==> config.mk <==
export PLATFORM = asap7
export DESIGN_NAME = alarm_movement
export DESIGN_NICKNAME = d
export VERILOG_FILES = /design/src/rtl/alarm_movement_pkg.sv /design/src/rtl/alarm_movement_rise_detect.sv /design/src/rtl/alarm_movement.sv
export SDC_FILE = /design/constraint.sdc
export NUM_CORES = 1
export LEC_CHECK = 0
export BUFFER_PORTS_ARGS = -buffer_cell BUFx2_ASAP7_75t_R
export CORE_MARGIN = 1
export CORE_UTILIZATION = 48
export CORNER = BC
export CTS_CLUSTER_SIZE = 14
export DETAILED_ROUTE_END_ITERATION = 10
export GPL_ROUTABILITY_DRIVEN = 0
export PLACE_DENSITY = 0.77
export SETUP_SLACK_MARGIN = 2.0
export SYNTH_ARGS = -nofsm -noshare
export SYNTH_HDL_FRONTEND = slang
export SYNTH_SLANG_ARGS = --single-unit
==> constraint.sdc <==
# times in ps, capacitances in fF
create_clock -name clk -period 170 [get_ports clk]
set_clock_uncertainty 20 [all_clocks]
set_input_delay 8.5 -clock clk [delete_from_list [all_inputs] [get_ports clk]]
set_output_delay 8.5 -clock clk [all_outputs]
set_load 5 [all_outputs]
==> src/rtl/alarm_movement_pkg.sv <==
// Shared constants and move decoding for alarm_movement.
package alarm_movement_pkg;

  localparam int ALARM_DLY_DEF = 3;
  localparam int POS_W_DEF     = 3;
  localparam int CNT_W         = 4;

  typedef enum logic [1:0] {
    MOVE_NONE,
    MOVE_LEFT,
    MOVE_RIGHT
  } move_e;

  // Simultaneous left and right requests cancel out.
  function automatic move_e decode_move(input logic left, input logic right);
    if (left && !right) return MOVE_LEFT;
    if (right && !left) return MOVE_RIGHT;
    return MOVE_NONE;
  endfunction

endpackage

==> src/rtl/alarm_movement_rise_detect.sv <==
// Rising-edge detector; ignores a level already high on the first edge after reset.
module rise_detect (
  input  logic clk,
  input  logic reset,
  input  logic d,
  output logic pulse
);

  logic prev;
  logic armed;

  // NOTE: sequential state uses non-blocking assignments so every register
  // samples pre-edge values regardless of block ordering.
  always_ff @(posedge clk or negedge reset) begin
    if (!reset) begin
      prev  <= 1'b0;
      armed <= 1'b0;
    end else begin
      prev  <= d;
      armed <= 1'b1;
    end
  end

  // armed blocks the first post-reset edge, so only a 0->1 seen after release counts.
  assign pulse = armed & d & ~prev;

endmodule

==> src/rtl/alarm_movement.sv <==
// Debounced alarm counter plus left/right position tracker.
// Define ALARM_MOVEMENT_WRAP_EN to make the position wrap instead of saturate.
module alarm_movement
  import alarm_movement_pkg::*;
#(
  parameter int ALARM_DLY = ALARM_DLY_DEF,
  parameter int POS_W     = POS_W_DEF
) (
  input  logic             clk,
  input  logic             reset,
  input  logic             a,
  input  logic             l_in,
  input  logic             r_in,
  output logic             y,
  output logic [POS_W-1:0] state_out
);

  localparam logic [CNT_W-1:0] DLY     = CNT_W'(ALARM_DLY);
  localparam logic [POS_W-1:0] POS_MAX = {POS_W{1'b1}};
  localparam logic [POS_W-1:0] POS_RST = POS_W'(1) << (POS_W - 1);

  logic [CNT_W-1:0] cnt;
  logic [CNT_W-1:0] cnt_next;
  logic [POS_W-1:0] pos_next;
  logic             l_evt;
  logic             r_evt;
  move_e            move;

  // NOTE: every always_comb output gets a default first so no path infers a latch.
  always_comb begin
    cnt_next = '0;
    if (a) cnt_next = (cnt == DLY) ? cnt : cnt + 1'b1;
  end

  // y is registered from the next-count compare so it tracks cnt without lag.
  always_ff @(posedge clk or negedge reset) begin
    if (!reset) begin
      cnt <= '0;
      y   <= 1'b0;
    end else begin
      cnt <= cnt_next;
      y   <= (cnt_next == DLY);
    end
  end

  rise_detect u_left (
    .clk   (clk),
    .reset (reset),
    .d     (l_in),
    .pulse (l_evt)
  );

  rise_detect u_right (
    .clk   (clk),
    .reset (reset),
    .d     (r_in),
    .pulse (r_evt)
  );

  assign move = decode_move(l_evt, r_evt);

  always_comb begin
    pos_next = state_out;
    unique case (move)
      MOVE_LEFT: begin
`ifdef ALARM_MOVEMENT_WRAP_EN
        pos_next = state_out - 1'b1;
`else
        pos_next = (state_out == '0) ? state_out : state_out - 1'b1;
`endif
      end
      MOVE_RIGHT: begin
`ifdef ALARM_MOVEMENT_WRAP_EN
        pos_next = state_out + 1'b1;
`else
        pos_next = (state_out == POS_MAX) ? state_out : state_out + 1'b1;
`endif
      end
      default: pos_next = state_out;
    endcase
  end

  always_ff @(posedge clk or negedge reset) begin
    if (!reset) state_out <= POS_RST;
    else        state_out <= pos_next;
  end

endmodule

==> flow_metrics.tcl, run 1 <==
set metrics [dict create \
    layoutNonFillerInstCount 124 \
    ys_ff_latch 11 \
    worstHoldPathType "primary input to async pin" \
    clk_latency_ps 29 \
    dp_slack_ps -26.1 \
    place_area_um2 10.1 \
    ios 9 \
    drt-pass1-iter-count 2 \
    numPortBuffers 8 \
    synth_cell_types 20 \
    chipHeight_um 6.02 \
    syn_area_per_cell_um2 0.155 \
    crit_path_start_kind "flip-flop" \
    place_hpwl_um 92.7 \
    die_area_um2 36.2 \
    fmax_mhz 5250 \
    antenna_cells 0 \
    start_util_pct 52.1 \
    finalWirelength_um 135 \
    tritoncts "done" \
    crit_family "simple AND/OR/NAND/NOR gates" \
    leakage_nw 5.73 \
    clkSlewWorstSetupHoldPaths_ps 15 \
    grt_pass1_wl_um 225 \
    timing_hold_violations_final 0 \
    root_buffer "BUFx2" \
    synth_area_um2 7.76 \
    seq_area_frac_synth_pct 53.8 \
    powerDensity_nw_per_um2 29100 \
    vias 581 \
    syn2layout_area_growth_pct 51.3 \
    power_w 0.000342 \
    dp_cells 102 \
    grt_pass1_vias 545 \
    critPathSlowestCell "DFFASRHQNx1" \
    rr_endpoint "state_out[2]$_DFFE_PN1P_" \
    ir_drop_mv 7.38 \
    clkSinkCount 11 \
    rsz0062_at_grt "true" \
    worst_slew_pin_slew_ps 36.4 \
    fin_crit_sh_pct 112 \
    syn_inst 50 \
    grt_overflow 0 \
    drive_gt1_share_pct 50.0 \
    violations "negative setup slack" \
    r2r-start "u_left.prev$_DFF_PN0_" \
    reg2reg_depth 6 \
    htreeDepth 1 \
    drtIter0Drc 1 \
    ys_warn_count 1 \
    drc 0 \
    fin_ws_ps -20.5 \
    track_usage_pct 5.23 \
    reg2reg_slack_ps -20 \
    die_w_um 6.02 \
    postRouteAntennaNets 0 \
    relSlewSlack_pct 88.6 \
    status "finished with violations" \
    row_count 14 \
    setup_viol 1 \
    cap_violations 0 \
    slowest_delay_ps 42 \
    required_ps 167 \
    layout_commonest_cell "BUFx2" \
    crit_buf_inv 0 \
    wl_per_cell_um 1.09 \
    grt_max_degree 12 \
    path_max_fanout 2 \
    maxSlewViolCount 0 \
    avgViaCountPerCell 4.69 \
    mostFrequentLayoutCells "BUFx2 (27), TIEHIx1 (12), DFFASRHQNx1 (11), INVx1 (9), BUFx3 (9)" \
    core_area_um2 14.9 \
    hold_ws_ps 4.43 \
    period_minus_slack_ps 190 \
    numCtsBuffers 3 \
    final_area_um2 11.7 \
    crit_path_end_kind "flip-flop" \
    cts_buffer_depth 2 \
    worstPathArrival_ps 187 \
    path_cells "AND2x2 -> OR3x2 -> FAx1 -> OR5x1 -> OA21x2 -> XNOR2x1" \
    critical_path_class "flip-flop to flip-flop" \
    nets 103 \
]
## cells in the mapped netlist (all sizes together)
library cell  instances  share of area [%]
DFFASRHQN            11                 54
INV                   9                5.1
AND2                  5                5.6
AND3                  3                3.4
OA21                  3                3.9
OR3                   3                3.4
NAND2                 2                2.3
XNOR2                 2                4.5
AO21                  1                1.1
AOI21                 1                1.5
BUF                   1                1.1
FA                    1                2.6
NOR3                  1                2.1
OA211                 1                1.5
OAI21                 1                1.5
OR2                   1                1.1
OR4                   1                1.3
OR5                   1                1.5
TIEHI                 1               0.56
XOR2                  1                2.1
## worst max-delay path by stage
stage,to,cells after the start,from
after floorplan,state_out[2]$_DFFE_PN1P_,7,u_left.prev$_DFF_PN0_
after global placement,state_out[2]$_DFFE_PN1P_,6,u_left.prev$_DFF_PN0_
after detailed placement,state_out[2]$_DFFE_PN1P_,6,u_left.prev$_DFF_PN0_
after CTS,state_out[2]$_DFFE_PN1P_,6,u_left.prev$_DFF_PN0_
after global routing,state_out[2]$_DFFE_PN1P_,6,u_left.prev$_DFF_PN0_
final,state_out[2]$_DFFE_PN1P_,6,u_left.prev$_DFF_PN0_
## flip-flops by register name (all words and copies together) (netlist names)
register	count
u_right.prev	1
state_out	3
y	1
u_left.prev	1
cnt	4
u_right.armed	1
## repair_timing
action,in CTS,in global routing
setup buffers,2,3
hold buffers,15,0
pin swaps,4,5
endpoints found under the hold margin,18,0
gates resized for setup,1,0
endpoints found under the setup margin,2,3
## worst min-delay path, cell delays in order
cell,delay (ps)
BUFx2,10
BUFx2,11
BUFx2,11
BUFx2,12
BUFx2,24
## where the power goes
group	internal, W	switching [W]	total [W]
combinational	0.0000764	0.0000831	0.000160
sequential	0.000101	0.0000185	0.000119
clock	0.0000312	0.0000316	0.0000628
## layer usage
metal	routed length, um	vias up	share of wire [%]	global-route usage (%)
M1	-	232	-	-
M2	47	310	35	9.47
M3	67	32	50	11.0
M4	14	7	10	2.17
M5	6	0	4.4	2.98
M6	0	0	0	0
M7	0	-	0	0
## cell families (layout without fill, tap and decap cells)
kind of cell	count (synthesis)	after routing	share of synthesized area [%]
other	1	12	0.564
AO/OA/AOI/OAI	7	7	9.59
adder cells (fa/ha/maj)	1	1	2.63
buffers and inverters	10	45	6.20
AND/OR/NAND/NOR	17	17	20.7
flip-flops	11	11	53.8
XOR/XNOR	3	3	6.58
## final cells by class
class	count	area [um2]
well taps	28	0.816
tie cells	12	0.525
multi-input cells	28	3.08
repair buffers	32	2.46
fillers	72	3.16
flip-flops and latches	11	4.17
inverters	9	0.394
clock buffers	4	0.292
## stage by stage
stage,utilization [%],setup TNS [ps]
finish,78.8,-20.5
CTS,78.2,-21.4
global placement,67.6,-25.5
global route,78.8,-24.9
floorplan,-,-32.4
detailed placement,67.6,-29.3
(Power assumes the default switching activity.)
==> run 2: changes to the inputs <==
--- a/config.mk
+++ b/config.mk
@@ -5,14 +5,14 @@
 export SDC_FILE = /design/constraint.sdc
 export NUM_CORES = 1
 export LEC_CHECK = 0
-export BUFFER_PORTS_ARGS = -buffer_cell BUFx2_ASAP7_75t_R
-export CORE_MARGIN = 1
-export CORE_UTILIZATION = 48
+export CORE_AREA = 1 1 5.1 5.3
 export CORNER = BC
 export CTS_CLUSTER_SIZE = 14
 export DETAILED_ROUTE_END_ITERATION = 10
+export DIE_AREA = 0 0 6.1 6.3
+export DONT_BUFFER_PORTS = 1
 export GPL_ROUTABILITY_DRIVEN = 0
-export PLACE_DENSITY = 0.77
+export PLACE_DENSITY = 0.71
 export SETUP_SLACK_MARGIN = 2.0
 export SYNTH_ARGS = -nofsm -noshare
 export SYNTH_HDL_FRONTEND = slang
==> run 2 against run 1 <==
  * The flow still finishes with violations (negative setup slack)
  * Sequential cell count stayed put
  * Clock-buffer cell count unchanged
  * First-iteration DRC count rose to 14 times the previous value
  * Via count increased by 2.9%
  * Combinational power barely moved
  * Power fell by 0.76%
  * Clock power is essentially flat
  * Cell area down 0.12%
  * Sequential power barely moved
  * Sequential share of layout area barely moved
  * Non-clock buffer count is 1 lower
  * Highest routed layer unchanged
==> flow_metrics.tcl, run 2 (same netlist as run 1, synthesis figures left out) <==
set metrics [dict create \
    status "finished with violations" \
    violations "negative setup slack" \
    cp-startpoint "u_left.prev$_DFF_PN0_" \
    leakage_nw 5.67 \
    start_util_pct 47.3 \
    cap_violations 0 \
    place_area_um2 9.90 \
    grt_overflow 0 \
    rr_endpoint "state_out[2]$_DFFE_PN1P_" \
    relSlewSlack_pct 88.5 \
    path_max_fanout 2 \
    tritoncts "done" \
    power_w 0.000339 \
    ir_drop_mv 7.79 \
    track_usage_pct 4.87 \
    fin_util_pct 71.5 \
    drtIter0Drc 14 \
    worstHoldPathType "primary input to async pin" \
    worst_slew_pin_slew_ps 36.8 \
    finalWirelength_um 142 \
    drc 0 \
    postRouteAntennaNets 0 \
    wl_m2_um 52 \
    layout_commonest_cell "BUFx2" \
    row_count 15 \
    core_area_um2 16.4 \
    die_w_um 6.10 \
    final_area_um2 11.7 \
    r2r-start "u_left.prev$_DFF_PN0_" \
    grt_pass1_vias 533 \
    mostFrequentLayoutCells "BUFx2 (25), TIEHIx1 (12), DFFASRHQNx1 (11), BUFx3 (10), INVx1 (9)" \
    nets 102 \
    required_ps 167 \
    drive_gt1_share_pct 48.4 \
    grt_pass1_wl_um 230 \
    htreeDepth 1 \
    antenna_cells 0 \
    wl_per_cell_um 1.14 \
    clk_latency_ps 29 \
    dp_slack_ps -21.6 \
    m4WireLength_um 13 \
    clkSinkCount 11 \
    syn2layout_area_growth_pct 51.1 \
    fin_ws_ps -24.4 \
    seqPwrFrac_pct 34.7 \
    vias 598 \
    place_hpwl_um 86.3 \
    intPower_w 0.000208 \
    setup_viol 1 \
    rsz0062_at_grt "true" \
    largest_registers "cnt: 4 flops, state_out: 3 flops" \
    crit_end "state_out[2]$_DFFE_PN1P_" \
    largest_reg_flops 4 \
    timing_hold_violations_final 0 \
    chipHeight_um 6.30 \
    die_area_um2 38.4 \
    reg2reg_slack_ps -24 \
    reg2reg_depth 6 \
    pwr-share-comb_pct 46.7 \
    fin_crit_sh_pct 114 \
    fmax_mhz 5140 \
    wl_m3_um 70 \
    powerDensity_nw_per_um2 28900 \
    ios 9 \
    crit_path_end_kind "flip-flop" \
    cts_buffer_depth 2 \
    numPortBuffers 0 \
    avgViaCountPerCell 4.78 \
    maxSlewViolCount 0 \
    p_sw_share_pct 38.6 \
    clkSlewWorstSetupHoldPaths_ps 15 \
    fillers 81 \
    period_minus_slack_ps 194 \
    p_clk_share_pct 18.6 \
    worstPathArrival_ps 191 \
    root_buffer "BUFx2" \
    crit_path_start_kind "flip-flop" \
    grt_max_degree 12 \
    p_sw_w 0.000131 \
    drt-pass1-iter-count 2 \
    numCtsBuffers 3 \
    largest-register "cnt" \
    critical_path_class "flip-flop to flip-flop" \
]
[run 2: cell count changes in the layout (fill, tap and decap cells not counted)]
| cell | change |
|---|---|
| BUFx3 | +1 |
| OR3x2 | -1 |
| OR3x1 | +1 |
| BUFx2 | -2 |
[run 2: what timing repair did]
item                       CTS  global route
setup endpoints to repair    3             3
setup buffers                1             2
gates cloned                 0             0
pin swaps                    1             5
resized for setup            0             0
hold endpoints to repair    21             0
hold buffers                21             0
[run 2: worst min-delay path by stage]
stage	startpoint	endpoint	slack (ps)
floorplan	reset	state_out[2]$_DFFE_PN1P_	-37
global placement	reset	state_out[2]$_DFFE_PN1P_	-35
detailed placement	reset	state_out[2]$_DFFE_PN1P_	-35
CTS	reset	u_right.prev$_DFF_PN0_	4
global route	reset	u_right.armed$_DFF_PN0_	5
finish	reset	cnt[1]$_DFF_PN0_	5
[run 2: routing by layer]
layer  global-route usage (%)  vias up  part of all wire (%)
M1                          -      232                     -
M2                       10.4      328                    37
M4                       2.29        7                   9.2
M7                          0        -                     0
M5                       2.39        0                   3.5
M6                          0        0                     0
M3                       9.03       31                    49
[run 2: power groups by stage]
stage	clock (W)	sequential (W)	combinational (W)
6_report	0.0000631	0.000118	0.000158
5_1_grt	0.0000680	0.000119	0.000164
4_1_cts	0.0000643	0.000117	0.000158
3_5_place_dp	0	0.000119	0.000144
3_3_place_gp	0	0.000119	0.000144
2_1_floorplan	0	0.000122	0.0000924
[run 2: area by class of cell]
cell class / instances / area (um2) / share of cell area, %
sequential: 11 / 4.17 / 35.6
multi-input combinational: 28 / 3.06 / 26.1
timing repair buffer: 31 / 2.41 / 20.5
tap: 30 / 0.875 / 7.46
tie: 12 / 0.525 / 4.48
inverter: 9 / 0.394 / 3.36
clock buffer: 4 / 0.292 / 2.49
[run 2: worst max-delay path, cell delays in order (launching register included)]
cell	delay (ps)
DFFASRHQNx1	43
AND2x2	18
OR3x1	25
FAx1	22
OR5x1	20
OA21x2	17
XNOR2x1	15
[run 2: per-stage QoR]
step / TNS (ps) / hold WS, ps / std cells
6_report: -24.4 / 5.24 / 125
5_1_grt: -32.3 / 5.02 / 125
4_1_cts: -22.8 / 4.43 / 125
3_5_place_dp: -21.6 / -35.4 / 100
3_3_place_gp: -19.0 / -35.3 / 100
2_1_floorplan: -32.4 / -37.3 / 61
